File: src/rtl/mem_pkg.sv
// Shared definitions for the load/store front end: size encodings, FSM states
// and the alignment rule applied at request accept.
package mem_pkg;

  localparam logic [1:0] SZ_BYTE = 2'd0;
  localparam logic [1:0] SZ_HALF = 2'd1;
  localparam logic [1:0] SZ_WORD = 2'd2;

  typedef enum logic [2:0] {
    IDLE,
    LOAD,
    MERGE,
    WRITE,
    RESP
  } state_t;

  // Size 3 has no legal alignment, so it is reported the same way as a misalignment.
  function automatic logic is_misaligned(input logic [1:0] size, input logic [1:0] addr_lo);
    case (size)
      SZ_BYTE: return 1'b0;
      SZ_HALF: return addr_lo[0];
      SZ_WORD: return addr_lo != 2'b00;
      default: return 1'b1;
    endcase
  endfunction

endpackage

File: src/rtl/mem_access_ctrl_if.sv
// Request/response handshake between the core's MEM stage (master) and the
// load/store front end (slave).
interface mem_access_ctrl_if #(
  parameter int ADDR_W = 16
) ();

  logic              req_valid;
  logic              req_ready;
  logic              req_we;
  logic [1:0]        req_size;
  logic              req_unsigned;
  logic [ADDR_W-1:0] req_addr;
  logic [31:0]       req_wdata;
  logic              resp_valid;
  logic [31:0]       resp_rdata;
  logic              resp_err;

  modport master (
    output req_valid, req_we, req_size, req_unsigned, req_addr, req_wdata,
    input  req_ready, resp_valid, resp_rdata, resp_err
  );

  modport slave (
    input  req_valid, req_we, req_size, req_unsigned, req_addr, req_wdata,
    output req_ready, resp_valid, resp_rdata, resp_err
  );

endinterface

File: src/rtl/mem_lane_unit.sv
// Combinational lane logic: little-endian extract/extend for loads and
// lane replacement for sub-word read-modify-write stores.
module mem_lane_unit
  import mem_pkg::*;
(
  input  logic [31:0] rdata,
  input  logic [1:0]  addr_lo,
  input  logic [1:0]  size,
  input  logic        is_unsigned,
  input  logic [31:0] wdata,
  output logic [31:0] load_data,
  output logic [31:0] merge_data
);

  logic [7:0]  byte_sel;
  logic [15:0] half_sel;

  always_comb begin
    // NOTE: every output gets a default before the case so no path leaves one
    // unassigned, which would otherwise infer a latch.
    load_data  = rdata;
    merge_data = wdata;
    byte_sel   = rdata[{addr_lo, 3'b000} +: 8];
    half_sel   = addr_lo[1] ? rdata[31:16] : rdata[15:0];
    case (size)
      SZ_BYTE: begin
        load_data  = {{24{~is_unsigned & byte_sel[7]}}, byte_sel};
        merge_data = rdata;
        merge_data[{addr_lo, 3'b000} +: 8] = wdata[7:0];
      end
      SZ_HALF: begin
        load_data  = {{16{~is_unsigned & half_sel[15]}}, half_sel};
        merge_data = rdata;
        merge_data[{addr_lo[1], 4'b0000} +: 16] = wdata[15:0];
      end
      default: begin
        load_data  = rdata;
        merge_data = wdata;
      end
    endcase
  end

endmodule

File: src/rtl/mem_access_ctrl.sv
// Load/store front end for a word-addressed data memory: one request at a time,
// sub-word stores done as read-modify-write, misaligned requests rejected.
module mem_access_ctrl
  import mem_pkg::*;
#(
  parameter int ADDR_W = 16
) (
  input  logic              clock,
  input  logic              reset_n,
  mem_access_ctrl_if.slave  bus,
  output logic              mem_wEn,
  output logic [ADDR_W-1:0] mem_address,
  output logic [31:0]       mem_write_data,
  input  logic [31:0]       mem_read_data
);

  state_t            state, next_state;
  logic [ADDR_W-1:0] addr_q;
  logic [1:0]        size_q;
  logic              uns_q;
  logic [31:0]       wdata_q;
  logic [31:0]       wr_q;
  logic [31:0]       rdata_q;
  logic              err_q;

  logic              accept;
  logic              bad;
  logic [31:0]       load_data;
  logic [31:0]       merge_data;

  assign accept = bus.req_valid && bus.req_ready;
  assign bad    = is_misaligned(bus.req_size, bus.req_addr[1:0]);

  // Handshake and memory strobes decode straight from state, so reset drops
  // mem_wEn without waiting for a clock edge.
  assign bus.req_ready   = (state == IDLE);
  assign bus.resp_valid  = (state == RESP);
  assign bus.resp_err    = err_q;
  assign bus.resp_rdata  = rdata_q;
  assign mem_wEn         = (state == WRITE);
  assign mem_address     = addr_q;
  assign mem_write_data  = wr_q;

  mem_lane_unit u_lane (
    .rdata       (mem_read_data),
    .addr_lo     (addr_q[1:0]),
    .size        (size_q),
    .is_unsigned (uns_q),
    .wdata       (wdata_q),
    .load_data   (load_data),
    .merge_data  (merge_data)
  );

  always_ff @(posedge clock or negedge reset_n) begin
    // NOTE: sequential state uses non-blocking assignment so every register
    // samples pre-edge values regardless of statement order.
    if (!reset_n) state <= IDLE;
    else          state <= next_state;
  end

  always_comb begin
    next_state = state;
    case (state)
      IDLE: begin
        if (accept) begin
          if (bad)                        next_state = RESP;
          else if (!bus.req_we)           next_state = LOAD;
          else if (bus.req_size == SZ_WORD) next_state = WRITE;
          else                            next_state = MERGE;
        end
      end
      LOAD:    next_state = RESP;
      MERGE:   next_state = WRITE;
      WRITE:   next_state = RESP;
      RESP:    next_state = IDLE;
      default: next_state = IDLE;
    endcase
  end

  always_ff @(posedge clock or negedge reset_n) begin
    if (!reset_n) begin
      addr_q  <= '0;
      size_q  <= SZ_BYTE;
      uns_q   <= 1'b0;
      wdata_q <= '0;
      wr_q    <= '0;
      rdata_q <= '0;
      err_q   <= 1'b0;
    end else begin
      if (accept) begin
        addr_q  <= bus.req_addr;
        size_q  <= bus.req_size;
        uns_q   <= bus.req_unsigned;
        wdata_q <= bus.req_wdata;
        err_q   <= bad;
        // Loads overwrite rdata in LOAD; everything else reports zero.
        if (bad || bus.req_we) rdata_q <= '0;
        if (!bad && bus.req_we && bus.req_size == SZ_WORD) wr_q <= bus.req_wdata;
      end
      if (state == LOAD)  rdata_q <= load_data;
      if (state == MERGE) wr_q    <= merge_data;
    end
  end

endmodule
File: src/flat_wrapper.sv
// flat-port wrapper written by rule: the top's interface ports become plain ports
module mem_access_ctrl_flat import mem_pkg::*;
#(
  parameter int ADDR_W = 16
)
  (clock, reset_n, mem_wEn, mem_address, mem_write_data, mem_read_data, bus_req_valid, bus_req_we, bus_req_size, bus_req_unsigned, bus_req_addr, bus_req_wdata, bus_req_ready, bus_resp_valid, bus_resp_rdata, bus_resp_err);
  mem_access_ctrl_if #(.ADDR_W(ADDR_W)) bus_i ();
  input  logic clock;
  input  logic reset_n;
  output logic mem_wEn;
  output logic [ADDR_W-1:0] mem_address;
  output logic [31:0] mem_write_data;
  input  logic [31:0] mem_read_data;
  input wire logic [$bits(bus_i.req_valid)-1:0] bus_req_valid;
  input wire logic [$bits(bus_i.req_we)-1:0] bus_req_we;
  input wire logic [$bits(bus_i.req_size)-1:0] bus_req_size;
  input wire logic [$bits(bus_i.req_unsigned)-1:0] bus_req_unsigned;
  input wire logic [$bits(bus_i.req_addr)-1:0] bus_req_addr;
  input wire logic [$bits(bus_i.req_wdata)-1:0] bus_req_wdata;
  output wire logic [$bits(bus_i.req_ready)-1:0] bus_req_ready;
  output wire logic [$bits(bus_i.resp_valid)-1:0] bus_resp_valid;
  output wire logic [$bits(bus_i.resp_rdata)-1:0] bus_resp_rdata;
  output wire logic [$bits(bus_i.resp_err)-1:0] bus_resp_err;
  assign bus_i.req_valid = bus_req_valid;
  assign bus_i.req_we = bus_req_we;
  assign bus_i.req_size = bus_req_size;
  assign bus_i.req_unsigned = bus_req_unsigned;
  assign bus_i.req_addr = bus_req_addr;
  assign bus_i.req_wdata = bus_req_wdata;
  assign bus_req_ready = bus_i.req_ready;
  assign bus_resp_valid = bus_i.resp_valid;
  assign bus_resp_rdata = bus_i.resp_rdata;
  assign bus_resp_err = bus_i.resp_err;
  mem_access_ctrl #(.ADDR_W(ADDR_W)) u_core (.clock(clock), .reset_n(reset_n), .bus(bus_i), .mem_wEn(mem_wEn), .mem_address(mem_address), .mem_write_data(mem_write_data), .mem_read_data(mem_read_data));
endmodule
File: config.mk
export PLATFORM = ihp-sg13g2
export DESIGN_NAME = mem_access_ctrl_flat
export DESIGN_NICKNAME = d
export VERILOG_FILES = /design/src/rtl/mem_pkg.sv /design/src/rtl/mem_access_ctrl_if.sv /design/src/rtl/mem_lane_unit.sv /design/src/rtl/mem_access_ctrl.sv /design/src/flat_wrapper.sv
export SDC_FILE = /design/constraint.sdc
export NUM_CORES = 1
export LEC_CHECK = 0
export ABC_AREA = 1
export BUFFER_PORTS_ARGS = -buffer_cell sg13g2_buf_2
export CORE_UTILIZATION = 45
export CTS_BUF_LIST = sg13g2_buf_4 sg13g2_buf_8
export DETAILED_ROUTE_END_ITERATION = 10
export GPL_ROUTABILITY_DRIVEN = 1
export PLACE_DENSITY = 0.66
export SKIP_LAST_GASP = 1
export SLEW_MARGIN = 40
export SYNTH_ARGS = -nofsm -noshare
export SYNTH_HDL_FRONTEND = slang
export SYNTH_HIERARCHICAL = 1
export SYNTH_SLANG_ARGS = --single-unit
File: constraint.sdc
create_clock -name clock -period 2.75 [get_ports clock]
set_input_delay 0.55 -clock clock [delete_from_list [all_inputs] [get_ports clock]]
set_output_delay 0.55 -clock clock [all_outputs]
set_load 0.05 [all_outputs]
# Word-level counts from Yosys, hierarchy flattened
# Cells that the tools add are included.
dict set report totals {
  reg_bits 119
  in_bits 87
  out_inout_bits 84
  wordCells 59
}
dict set report op_classes {
  addsub 2
  eq_ne 8
  n_shift 5
  n_mux 17
  bitwise_logic 3
  reduce_logical 16
}
# operator n
set op_table {}
lappend op_table {{$mux 32} 6}
lappend op_table {{$pmux 32 s2} 2}
lappend op_table {{$bwmux 32} 2}
lappend op_table {{$shift 16x7->32 const A} 1}
lappend op_table {{$shift 8x7->32 const A} 1}
lappend op_table {{$shiftx 16x7->32} 1}
lappend op_table {{$shiftx 32x6->8} 1}
lappend op_table {{$shiftx 8x7->32} 1}
lappend op_table {{$mux 16} 1}
lappend op_table {{$neg 5->7} 2}
lappend op_table {{$reduce_bool 2->1} 5}
lappend op_table {{$mux 3} 3}
lappend op_table {{$pmux 3 s3} 1}
lappend op_table {{$eq 3x2->1 const B} 2}
lappend op_table {{$eq 2x1->1 const B} 2}
lappend op_table {{$logic_not 2->1} 2}
lappend op_table {{$reduce_and 2->1} 2}
lappend op_table {{$eq 3x1->1 const B} 1}
lappend op_table {{$eq 3x3->1 const B} 1}
lappend op_table {{$logic_and 1x1->1} 3}
lappend op_table {{$logic_not 3->1} 1}
lappend op_table {{$pmux 1 s3} 1}
lappend op_table {{$and 1x1->1} 2}
lappend op_table {{$eq 2x2->1 const B} 1}
lappend op_table {{6 further kinds} 6}

# Logic depth before layout (Yosys ltp)
# Gate-level depths: netlist of the first run.
dict set report depth {
  word_depth 8
  ltp_mapped 12
  mapped_depth_nobuf 10
}

# Cells and area by module
# Netlist of the first run, hierarchy kept.
# module instances cells_per_inst area_each_um2 seq_area_each_um2
set modules_own_cells {}
lappend modules_own_cells {mem_access_ctrl 1 541 9797.8 5829.7}
lappend modules_own_cells {mem_lane_unit 1 262 2359.7 0.0}

# Least setup slack after synthesis of the first run
# Ideal clock, no wire load.
dict set report synth_path {
  path_kind {register to register}
  start {register u_core.addr_q[1] (netlist: u_core/mem_address[1])}
  end {register u_core.wr_q[6] (netlist: u_core/mem_write_data[6])}
  setup_time_ps 119
  arrival_ps 1201
  required_time_ps 2631
  setup_slack_ps 1430
  path_stages_with_launch 11
  n_path_buf 2
  period_less_slack_ps 1320
  cell_sequence {dfrbpq_1 -> inv_4 -> a21oi_1 -> o21ai_1 -> buf_2 -> buf_4 -> mux2_1 -> inv_1 -> o21ai_1 -> nand2_2 -> nand2_1}
}
dict set report synth_via {
  elab_chain_len 5
  elab_cells_between_ends 10
  classes_between {2 x add/sub; 4 x shift; 4 x mux}
}
# element line
set synth_lines {}
lappend synth_lines {{start: declaration} mem_access_ctrl.sv:18} ;# logic [ADDR_W-1:0] addr_q;
lappend synth_lines {{start signal: assignment} mem_access_ctrl.sv:91} ;# addr_q <= bus.req_addr;
lappend synth_lines {{$neg 5->7, on equally long branches} {mem_lane_unit.sv:34, mem_lane_unit.sv:29}}
lappend synth_lines {{$shiftx 16x7->32 (tied with other cells)} mem_lane_unit.sv:34} ;# merge_data[{addr_lo[1], 4'b0000} +: 16] = wdata[15:0];
lappend synth_lines {{$bwmux 32, on equally long branches} {mem_lane_unit.sv:34, mem_lane_unit.sv:29}}
lappend synth_lines {{$pmux 32 s2 *} mem_lane_unit.sv:25} ;# case (size)
lappend synth_lines {{net u_core.merge_data[6]} mem_access_ctrl.sv:29} ;# logic [31:0] merge_data;
lappend synth_lines {{$mux 32 *} mem_access_ctrl.sv:101} ;# if (state == MERGE) wr_q <= merge_data;
lappend synth_lines {{end signal: assignment} mem_access_ctrl.sv:98} ;# if (!bad && bus.req_we && bus.req_size == SZ_WORD) wr_q <= bus.req_wdata;
lappend synth_lines {{end signal: assignment} mem_access_ctrl.sv:101}
lappend synth_lines {{end: declaration} mem_access_ctrl.sv:22} ;# logic [31:0] wr_q;
# The timed path passes the listed nets; every way through them passes the cells marked *.
# A chain may end at the register's enable or synchronous reset.

# Final worst setup path of the first run
dict set report layout_path {
  start {register u_core.state[0]}
  end {register u_core.wr_q[1] (netlist: u_core/mem_write_data[1])}
}
dict set report layout_via {
  elab_chain_len 4
  elab_cells_between_ends 7
  classes_between {1 x eq/ne; 1 x mux; 5 x reduce/logical}
}
# element line
set layout_lines {}
lappend layout_lines {{start: declaration} mem_access_ctrl.sv:17} ;# state_t state, next_state;
lappend layout_lines {{start signal: assignment} mem_access_ctrl.sv:58} ;# else state <= next_state;
lappend layout_lines {{$logic_not 3->1} mem_access_ctrl.sv:36} ;# assign bus.req_ready = (state == IDLE);
lappend layout_lines {{$logic_and 1x1->1} mem_access_ctrl.sv:31} ;# assign accept = bus.req_valid && bus.req_ready;
lappend layout_lines {{$reduce_bool 2->1 (no source line)} --}
lappend layout_lines {{$reduce_and 2->1 (no source line)} --}
# Parallel ways exist; a longest one is shown, timed or not.

==> impl_metrics.env, run 1 <==
export IMPL_drv_fanout=1
export IMPL_final_design_area_no_fill_mm2=0.0149
export IMPL_avgSynthCellArea_um2=15.1
export IMPL_wl_per_cell_um=26.8
export IMPL_die_h_um=199
export IMPL_p_comb_frac=0.381
export IMPL_drive_above_1_share=0.256
export IMPL_root_buffer="buf_8"
export IMPL_crit_chain="nor2_2, nand2_1, buf_1, buf_1, buf_1, buf_1, buf_1, nand3_1, nand2_1"
export IMPL_power_density_mw_per_mm2=621
export IMPL_place_hpwl_um=23200
export IMPL_drt_initial_drc_count=340
export IMPL_cts_made_buffers=49
export IMPL_hold_ws_ns=0.290
export IMPL_highest_layer="Metal4"
export IMPL_track_usage=0.0968
export IMPL_setup_worst_path_start_class="register"
export IMPL_grt_pass1_vias=6501
export IMPL_finalCritPeriodShare=0.568
export IMPL_critical_path_class="reg -> reg"
export IMPL_worstReg2RegStart="u_core/state[0]"
export IMPL_clkTransAtPathRegs_ns=0.02
export IMPL_area_growth_pct=22.7
export IMPL_crit_slowest_cell="dfrbpq_1"
export IMPL_cp_startpoint="u_core/state[0]"
export IMPL_dieWidth_um=199
export IMPL_yosys_warnings=5
export IMPL_initial_core_util=0.457
export IMPL_setup_viol=0
export IMPL_finalCriticalPeriod_ns=1.56
export IMPL_status="finished, violations left"
export IMPL_netlist_area_mm2=0.0122
export IMPL_seq_power_share=0.413
export IMPL_synth_net_count=890
export IMPL_power_share_clock=0.206
export IMPL_tap_cells=0
export IMPL_p_leak_nw=812
export IMPL_setup_tns_ns=0
export IMPL_dr_wl_metal3_um=12700
export IMPL_cts_setup_buffers=0
export IMPL_ys_seq_area_frac=0.480
export IMPL_grt_pass1_wl_um=43400
export IMPL_io_buffer_count=170
export IMPL_finalHoldViolCount=0
export IMPL_final_antenna_net_count=0
export IMPL_metal2_length_um=15000
export IMPL_hold_buffers=0
export IMPL_clk_path_buf_depth=3
export IMPL_hold_path_class="reg -> reg"
export IMPL_synth_cell_types=23
export IMPL_violations="max-fanout violations"
export IMPL_fin_util=0.561
export IMPL_post_cts_resized=0
export IMPL_drc=0
export IMPL_drt_total_wl_um=28800
export IMPL_gp_congestion=0.502
export IMPL_cp_common_cell="buf_1"
export IMPL_die_area_mm2=0.0397
export IMPL_postPlaceCellArea_mm2=0.0137
export IMPL_worstPathMaxFanout=8
export IMPL_clk_latency_ns=0.30
export IMPL_slew_violations=0
export IMPL_num_antenna_cells=0
export IMPL_critPathRequiredTime_ns=2.93
export IMPL_pin_count=171
export IMPL_min_delay_start="u_core/bus.resp_rdata[3]"
export IMPL_p_sw_frac=0.353
export IMPL_synth_cells=803
export IMPL_instances_no_fill=1074
export IMPL_antenna_found_initial=0
export IMPL_dpl_cell_count=1016
export IMPL_cp_end_kind="register"
export IMPL_rsz0062_at_grt="no"
export IMPL_arrival_ns=1.74
export IMPL_clock_skew_ns=0.00443
export IMPL_ys_ff_latch=119
export IMPL_grt_max_degree=17
export IMPL_core_area_mm2=0.0266
export IMPL_avgViaCountPerCell=5.67
export IMPL_tightest_slew_ns=0.288
export IMPL_h_tree_depth=5
export IMPL_numClockSinks=119
export IMPL_cap_violations=0
export IMPL_p_int_mw=6.00
export IMPL_peakVddDrop_mv=9.26
export IMPL_cts_tree="built"
export IMPL_grt_ovfl_total=0
export IMPL_fp_row_count=43
export IMPL_cp_slowest_stage_delay_ns=0.20
export IMPL_first_pass_iters=5
export IMPL_slew_headroom=0.885
export IMPL_finalNetCount=1154
export IMPL_via_count=6093
export IMPL_wl_metal4_um=1020
export IMPL_rrSetupSlack_ns=1.19
export IMPL_path_buf_inv=5
export IMPL_power_switching_mw=3.27
export IMPL_fmaxAchievable_mhz=641
export IMPL_critPathTopFamily="buffers and inverters"
tightest hold or removal path, cell delays in order (launching register included):
cell      delay [ns]
dfrbpq_1        0.17
nand3_1         0.05
nand2_1         0.04
flip-flops by register name (all words and copies together) (netlist names):
register / cells
u_core/bus.resp_rdata: 32
u_core/mem_write_data: 32
u_core/wdata_q: 32
u_core/mem_address: 16
u_core/state: 3
u_core/size_q: 2
u_core/bus.resp_err: 1
u_core/uns_q: 1
cells in the final DEF (no fill, tap or decap), drive strengths merged:
cell    count
nor2       38
nor2b       3
mux2       46
nand2     263
buf       314
o21ai      41
nor3        3
nand4       6
nand2b      7
inv        67
dfrbpq    119
a21oi      41
a22oi      21
nand3     101
and2        4
cell usage after synthesis, drive strengths merged:
library cell  number  share of area
o21ai             41          0.031
and2               4         0.0030
nand4              6         0.0054
nor3               3         0.0022
nand2            263           0.17
nand3            101          0.075
nor2b              3         0.0025
inv               58          0.027
buf               52          0.056
dfrbpq           119           0.48
mux2              46          0.069
a21oi             41          0.032
nand2b             7         0.0052
a22oi             21          0.019
nor2              38          0.025
final cells by class:
| cell class | instances | area (um^2) |
|---|---|---|
| Timing Repair Buffer | 265 | 2230 |
| Clock inverter | 9 | 49.0 |
| Inverter | 58 | 332 |
| Multi-Input combinational cell | 574 | 5320 |
| Fill cell | 1548 | 11700 |
| Clock buffer | 49 | 1160 |
| Sequential cell | 119 | 5830 |
routing by layer:
layer | track usage | vias up
Metal5 | 0 | -
Metal4 | 0.00391 | 0
Metal3 | 0.156 | 126
Metal2 | 0.236 | 2707
Metal1 | - | 3260
worst paths after layout:
path | to | depth (start not counted)
max in group asynchronous | u_core/mem_write_data[27] | 4
hold / removal | u_core/bus.resp_rdata[3] | 2
hold reg to reg | u_core/bus.resp_rdata[3] | 2
setup reg to reg | u_core/mem_write_data[1] | 9
setup / recovery | u_core/mem_write_data[1] | 9
min in group asynchronous | u_core/mem_write_data[8] | 1
power by group through the flow:
| stage | registers (mW) | logic, mW | clock network, mW |
|---|---|---|---|
| global placement | 3.84 | 3.53 | 0 |
| finish | 3.83 | 3.53 | 1.91 |
| floorplan | 4.57 | 1.88 | 0 |
| detailed placement | 3.84 | 3.53 | 0 |
| CTS | 3.83 | 3.55 | 1.92 |
| global route | 3.89 | 3.85 | 2.02 |
through the flow:
stage                     worst slack [ns]  power (mW)
after floorplan                       1.43        6.45
after CTS                             1.18        9.31
after detailed placement             0.908        7.38
after global routing                  1.02        9.76
final                                 1.19        9.27
after global placement               0.941        7.37
cells by family after synthesis:
family / count (synthesis) / synth area share
compound gates: 103 / 0.0813
buf+inv: 110 / 0.0828
flops: 119 / 0.480
mux: 46 / 0.0687
simple gates: 425 / 0.288
No activity file was read; power rests on OpenSTA's default activity.
==> run 2, diff against run 1 <==
- clock period: 2.75 -> 1.5 ns (I/O delays scaled with it)
==> run 2 against run 1 <==
Effect of this change: the flow still finishes with violations (max-fanout violations); register-to-register slack got worse by 1.0 ns; flip-flop and latch count did not move; core utilization increased by 0.96 points; sequential power up 84%; maximum frequency rose by 16%; clock power increased by 86%; die area unchanged; critical endpoint is now u_core/mem_write_data[20].
==> impl_metrics.env, run 2 (same netlist as run 1, synthesis figures left out) <==
export IMPL_power_share_clock=0.206
export IMPL_clkTransAtPathRegs_ns=0.03
export IMPL_seq_power_share=0.408
export IMPL_clk_path_buf_depth=3
export IMPL_initial_core_util=0.457
export IMPL_pin_count=171
export IMPL_peakVddDrop_mv=18.8
export IMPL_track_usage=0.102
export IMPL_tap_cells=0
export IMPL_gp_congestion=0.504
export IMPL_fmaxAchievable_mhz=746
export IMPL_rsz0062_at_grt="no"
export IMPL_avgViaCountPerCell=5.88
export IMPL_clock_skew_ns=0.00867
export IMPL_p_leak_nw=807
export IMPL_wl_metal4_um=1140
export IMPL_dr_wl_metal3_um=13300
export IMPL_critPathRequiredTime_ns=1.69
export IMPL_io_buffer_count=170
export IMPL_root_buffer="buf_8"
export IMPL_drc=0
export IMPL_min_to="u_core/mem_address[15]"
export IMPL_grt_pass1_wl_um=45400
export IMPL_wl_per_cell_um=27.7
export IMPL_final_design_area_no_fill_mm2=0.0152
export IMPL_drv_fanout=1
export IMPL_grt_ovfl_total=0
export IMPL_critical_path_class="reg -> reg"
export IMPL_grt_pass1_vias=6672
export IMPL_tightest_slew_ns=0.290
export IMPL_power_density_mw_per_mm2=1140
export IMPL_cts_tree="built"
export IMPL_hold_buffers=0
export IMPL_num_antenna_cells=0
export IMPL_numClockSinks=119
export IMPL_cts_setup_buffers=0
export IMPL_h_tree_depth=5
export IMPL_drive_above_1_share=0.270
export IMPL_core_area_mm2=0.0266
export IMPL_hold_ws_ns=0.188
export IMPL_post_cts_resized=0
export IMPL_slew_violations=0
export IMPL_final_antenna_net_count=0
export IMPL_min_delay_start="bus_req_addr[15]"
export IMPL_via_count=6388
export IMPL_status="finished, violations left"
export IMPL_finalCritPeriodShare=0.894
export IMPL_violations="max-fanout violations"
export IMPL_setup_tns_ns=0
export IMPL_p_int_mw=11.1
export IMPL_total_power_mw=17.3
export IMPL_setup_worst_path_start_class="register"
export IMPL_holdPathStages=2
export IMPL_die_h_um=199
export IMPL_area_growth_pct=24.8
export IMPL_metal2_length_um=15700
export IMPL_drt_total_wl_um=30100
export IMPL_arrival_ns=1.53
export IMPL_worstReg2RegStart="u_core/mem_address[1]"
export IMPL_fp_row_count=43
export IMPL_p_sw_frac=0.355
export IMPL_setup_viol=0
export IMPL_finalCriticalPeriod_ns=1.34
export IMPL_first_pass_iters=5
export IMPL_worstPathMaxFanout=7
export IMPL_dpl_cell_count=1029
export IMPL_drt_initial_drc_count=334
export IMPL_die_area_mm2=0.0397
export IMPL_slew_headroom=0.884
export IMPL_dieWidth_um=199
export IMPL_rrSetupSlack_ns=0.16
export IMPL_r2r_cells=11
export IMPL_antenna_found_initial=0
export IMPL_finalNetCount=1167
export IMPL_grt_max_degree=17
export IMPL_layout_commonest_cell="nand2_1"
export IMPL_postPlaceCellArea_mm2=0.0140
export IMPL_layout_common_cells="223 x nand2_1, 180 x buf_2, 119 x dfrbpq_1"
export IMPL_cap_violations=0
export IMPL_r2r_end="u_core/mem_write_data[20]"
export IMPL_cts_made_buffers=49
export IMPL_finalHoldViolCount=0
export IMPL_clk_latency_ns=0.31
export IMPL_power_switching_mw=6.13
export IMPL_cp_end_kind="register"
export IMPL_p_comb_frac=0.386
export IMPL_instances_no_fill=1087
export IMPL_place_hpwl_um=23900
export IMPL_hold_path_class="in -> reg"
-- run 2: cell count changes in the layout (fill, tap and decap cells not counted) --
cell / delta
buf_2: +9
buf_8: +8
buf_1: -6
buf_4: +2
-- run 2: final cells by class --
cell class                      instances  area (um^2)
Clock buffer                           49         1160
Clock inverter                          9         49.0
Fill cell                            1521        11400
Inverter                               58          332
Multi-Input combinational cell        574         5320
Sequential cell                       119         5830
Timing Repair Buffer                  278         2490
-- run 2: metrics by stage --
stage	util	worst slack [ns]
6_report	0.570	0.159
5_1_grt	0.570	0.0677
4_1_cts	0.570	0.176
3_5_place_dp	0.525	0.130
3_3_place_gp	0.525	0.212
2_1_floorplan	-	0.180
-- run 2: layer usage --
metal   part of all wire  vias to the layer above  GRT usage
Metal1                 -                     3306          -
Metal2              0.52                     2904      0.254
Metal3              0.44                      176      0.161
Metal4             0.038                        2   0.000669
Metal5           0.00013                        -          0
-- run 2: power by group through the flow --
stage | Sequential (mW) | Clock (mW) | Combinational (mW)
2_1_floorplan | 8.39 | 0 | 3.45
5_1_grt | 7.17 | 3.74 | 7.27
3_3_place_gp | 7.06 | 0 | 6.63
6_report | 7.04 | 3.55 | 6.67
4_1_cts | 7.05 | 3.57 | 6.70
3_5_place_dp | 7.07 | 0 | 6.65
-- run 2: how the worst max path moves through the flow --
| stage | slack [ns] | start | end | cells after the start |
|---|---|---|---|---|
| after global placement | 0.21 | bus_req_size[1] | u_core/mem_write_data[7] | 9 |
| final | 0.16 | u_core/mem_address[1] | u_core/mem_write_data[20] | 11 |
| after CTS | 0.18 | u_core/mem_address[1] | u_core/mem_write_data[20] | 11 |
| after detailed placement | 0.13 | bus_req_size[1] | u_core/mem_write_data[9] | 9 |
| after floorplan | 0.18 | u_core/mem_address[1] | u_core/mem_write_data[6] | 10 |
| after global routing | 0.07 | u_core/mem_address[1] | u_core/mem_write_data[28] | 10 |
-- run 2: worst max-delay path, cell delays in order, from the launching register on --
cell,delay [ns]
dfrbpq_1,0.25
buf_1,0.15
a21oi_1,0.09
inv_1,0.05
a21oi_1,0.16
buf_1,0.15
nand2_1,0.07
nand3_1,0.05
inv_1,0.04
o21ai_1,0.11
nand2_2,0.06
nand2_1,0.03
==> run 3, diff against run 2 <==
- CORE_UTILIZATION: 45 -> 35
- CTS_CLUSTER_SIZE: unset -> 5
- GPL_TIMING_DRIVEN: unset -> 1
- PLACE_DENSITY: 0.66 -> 0.53
==> run 3 against run 2 <==
Effect of this change: the run still ends with max-fanout violations unresolved; largest power group unchanged; largest cell class unchanged; via count down 2.0%; global-route usage down 1.6 points; clock-buffer cell count is the same; core utilization shrank 12 points; clock power is essentially flat; combinational power barely moved; setup slack got worse by 0.013 ns; critical path depth is 2 lower; sequential share of layout area is 0.14 points lower; maximum frequency shrank 0.96%.
==> impl_metrics.env, run 3 (same netlist as run 1, synthesis figures left out) <==
export IMPL_holdPathStages=2
export IMPL_antenna_found_initial=0
export IMPL_numClockSinks=119
export IMPL_hold_path_class="in -> reg"
export IMPL_h_tree_depth=5
export IMPL_final_seq_area_mm2=0.00583
export IMPL_layout_common_cells="223 x nand2_1, 186 x buf_2, 119 x dfrbpq_1"
export IMPL_track_usage=0.0857
export IMPL_clk_latency_ns=0.30
export IMPL_power_density_mw_per_mm2=1130
export IMPL_slew_headroom=0.890
export IMPL_grt_ovfl_total=0
export IMPL_seq_power_share=0.407
export IMPL_drv_fanout=1
export IMPL_fp_row_count=48
export IMPL_rsz0062_at_grt="no"
export IMPL_cts_tree="built"
export IMPL_finalNetCount=1177
export IMPL_arrival_ns=1.54
export IMPL_r2r_cells=9
export IMPL_root_buffer="buf_8"
export IMPL_place_hpwl_um=25700
export IMPL_cap_violations=0
export IMPL_post_cts_resized=0
export IMPL_finalHoldViolCount=0
export IMPL_die_area_mm2=0.0490
export IMPL_num_fill_cells=2099
export IMPL_status="finished, violations left"
export IMPL_clk_path_buf_depth=3
export IMPL_tap_cells=0
export IMPL_tightest_slew_ns=0.275
export IMPL_worstPathMaxFanout=8
export IMPL_initial_core_util=0.361
export IMPL_drc=0
export IMPL_clock_skew_ns=0.00655
export IMPL_gp_congestion=0.499
export IMPL_layout_commonest_cell="nand2_1"
export IMPL_first_pass_iters=4
export IMPL_finalCritPeriodShare=0.903
export IMPL_grt_max_degree=17
export IMPL_violations="max-fanout violations"
export IMPL_total_power_mw=17.3
export IMPL_p_leak_nw=1240
export IMPL_cts_setup_buffers=0
export IMPL_via_count=6262
export IMPL_p_comb_frac=0.387
export IMPL_power_share_clock=0.206
export IMPL_clkTransAtPathRegs_ns=0.03
export IMPL_critPathRequiredTime_ns=1.68
export IMPL_avgViaCountPerCell=5.71
export IMPL_peakVddDrop_mv=32.1
export IMPL_drt_initial_drc_count=247
export IMPL_finalCriticalPeriod_ns=1.35
export IMPL_grt_pass1_wl_um=46700
export IMPL_cp_end_kind="register"
export IMPL_die_h_um=221
export IMPL_hold_buffers=0
export IMPL_setup_tns_ns=0
export IMPL_setup_viol=0
export IMPL_setup_worst_path_start_class="register"
export IMPL_core_area_mm2=0.0337
export IMPL_wl_per_cell_um=28.7
export IMPL_pin_count=171
export IMPL_slew_violations=0
export IMPL_final_antenna_net_count=0
export IMPL_p_int_mw=11.1
export IMPL_cts_made_buffers=49
export IMPL_drive_above_1_share=0.271
export IMPL_multi_input_area_mm2=0.00532
export IMPL_area_growth_pct=25.3
export IMPL_fmaxAchievable_mhz=739
export IMPL_drt_total_wl_um=31500
export IMPL_num_antenna_cells=0
export IMPL_dieWidth_um=221
export IMPL_grt_pass1_vias=6751
export IMPL_io_buffer_count=170
export IMPL_p_sw_frac=0.356
export IMPL_critical_path_class="reg -> reg"
export IMPL_power_switching_mw=6.15
[run 3: cell type report]
type / instances / area share
timing repair buffer: 288 / 0.167
inverter: 58 / 0.0218
clock inverter: 9 / 0.00322
sequential: 119 / 0.383
multi-input combinational: 574 / 0.349
clock buffer: 49 / 0.0759
[run 3: path summary, 6_finish.rpt]
check                                          start                        end  slack, ns
min reg2reg                u_core/bus.resp_rdata[27]  u_core/bus.resp_rdata[27]       0.29
max reg2reg                    u_core/mem_address[1]  u_core/mem_write_data[18]       0.15
max in group asynchronous                    reset_n  u_core/bus.resp_rdata[22]       0.71
max                            u_core/mem_address[1]  u_core/mem_write_data[18]       0.15
min                                 bus_req_addr[11]     u_core/mem_address[11]       0.19
min in group asynchronous                    reset_n         u_core/wdata_q[23]       0.26
[run 3: per-stage QoR]
stage / util / setup slack, ns / hold slack, ns / cells / area [um^2]
after floorplan: - / 0.180 / 0.282 / 803 / 12200
after global placement: 0.416 / 0.171 / 0.286 / 1038 / 14000
after detailed placement: 0.416 / 0.161 / 0.286 / 1039 / 14000
after CTS: 0.452 / 0.161 / 0.158 / 1097 / 15200
after global routing: 0.452 / 0.0272 / 0.159 / 1097 / 15200
final: 0.452 / 0.146 / 0.189 / 1097 / 15200
[run 3: routing by layer]
| metal | global-route usage | routed length, um |
|---|---|---|
| Metal2 | 0.197 | 15600 |
| Metal3 | 0.148 | 15100 |
| Metal4 | 0.00242 | 696 |
| Metal5 | 0 | 7 |
[run 3: worst max-delay path, cell delays in order (launching register included)]
cell      delay [ns]
dfrbpq_1        0.25
buf_1           0.15
a21oi_1         0.22
buf_1           0.16
nand2_1         0.10
nand3_1         0.08
inv_1           0.04
o21ai_1         0.12
nand2_2         0.07
nand2_1         0.04
[run 3: power groups by stage]
stage | logic (mW) | clock network, mW | registers [mW]
final | 6.69 | 3.56 | 7.03
after global routing | 7.31 | 3.73 | 7.18
after CTS | 6.76 | 3.58 | 7.06
after detailed placement | 6.72 | 0 | 7.08
after global placement | 6.71 | 0 | 7.09
after floorplan | 3.45 | 0 | 8.39
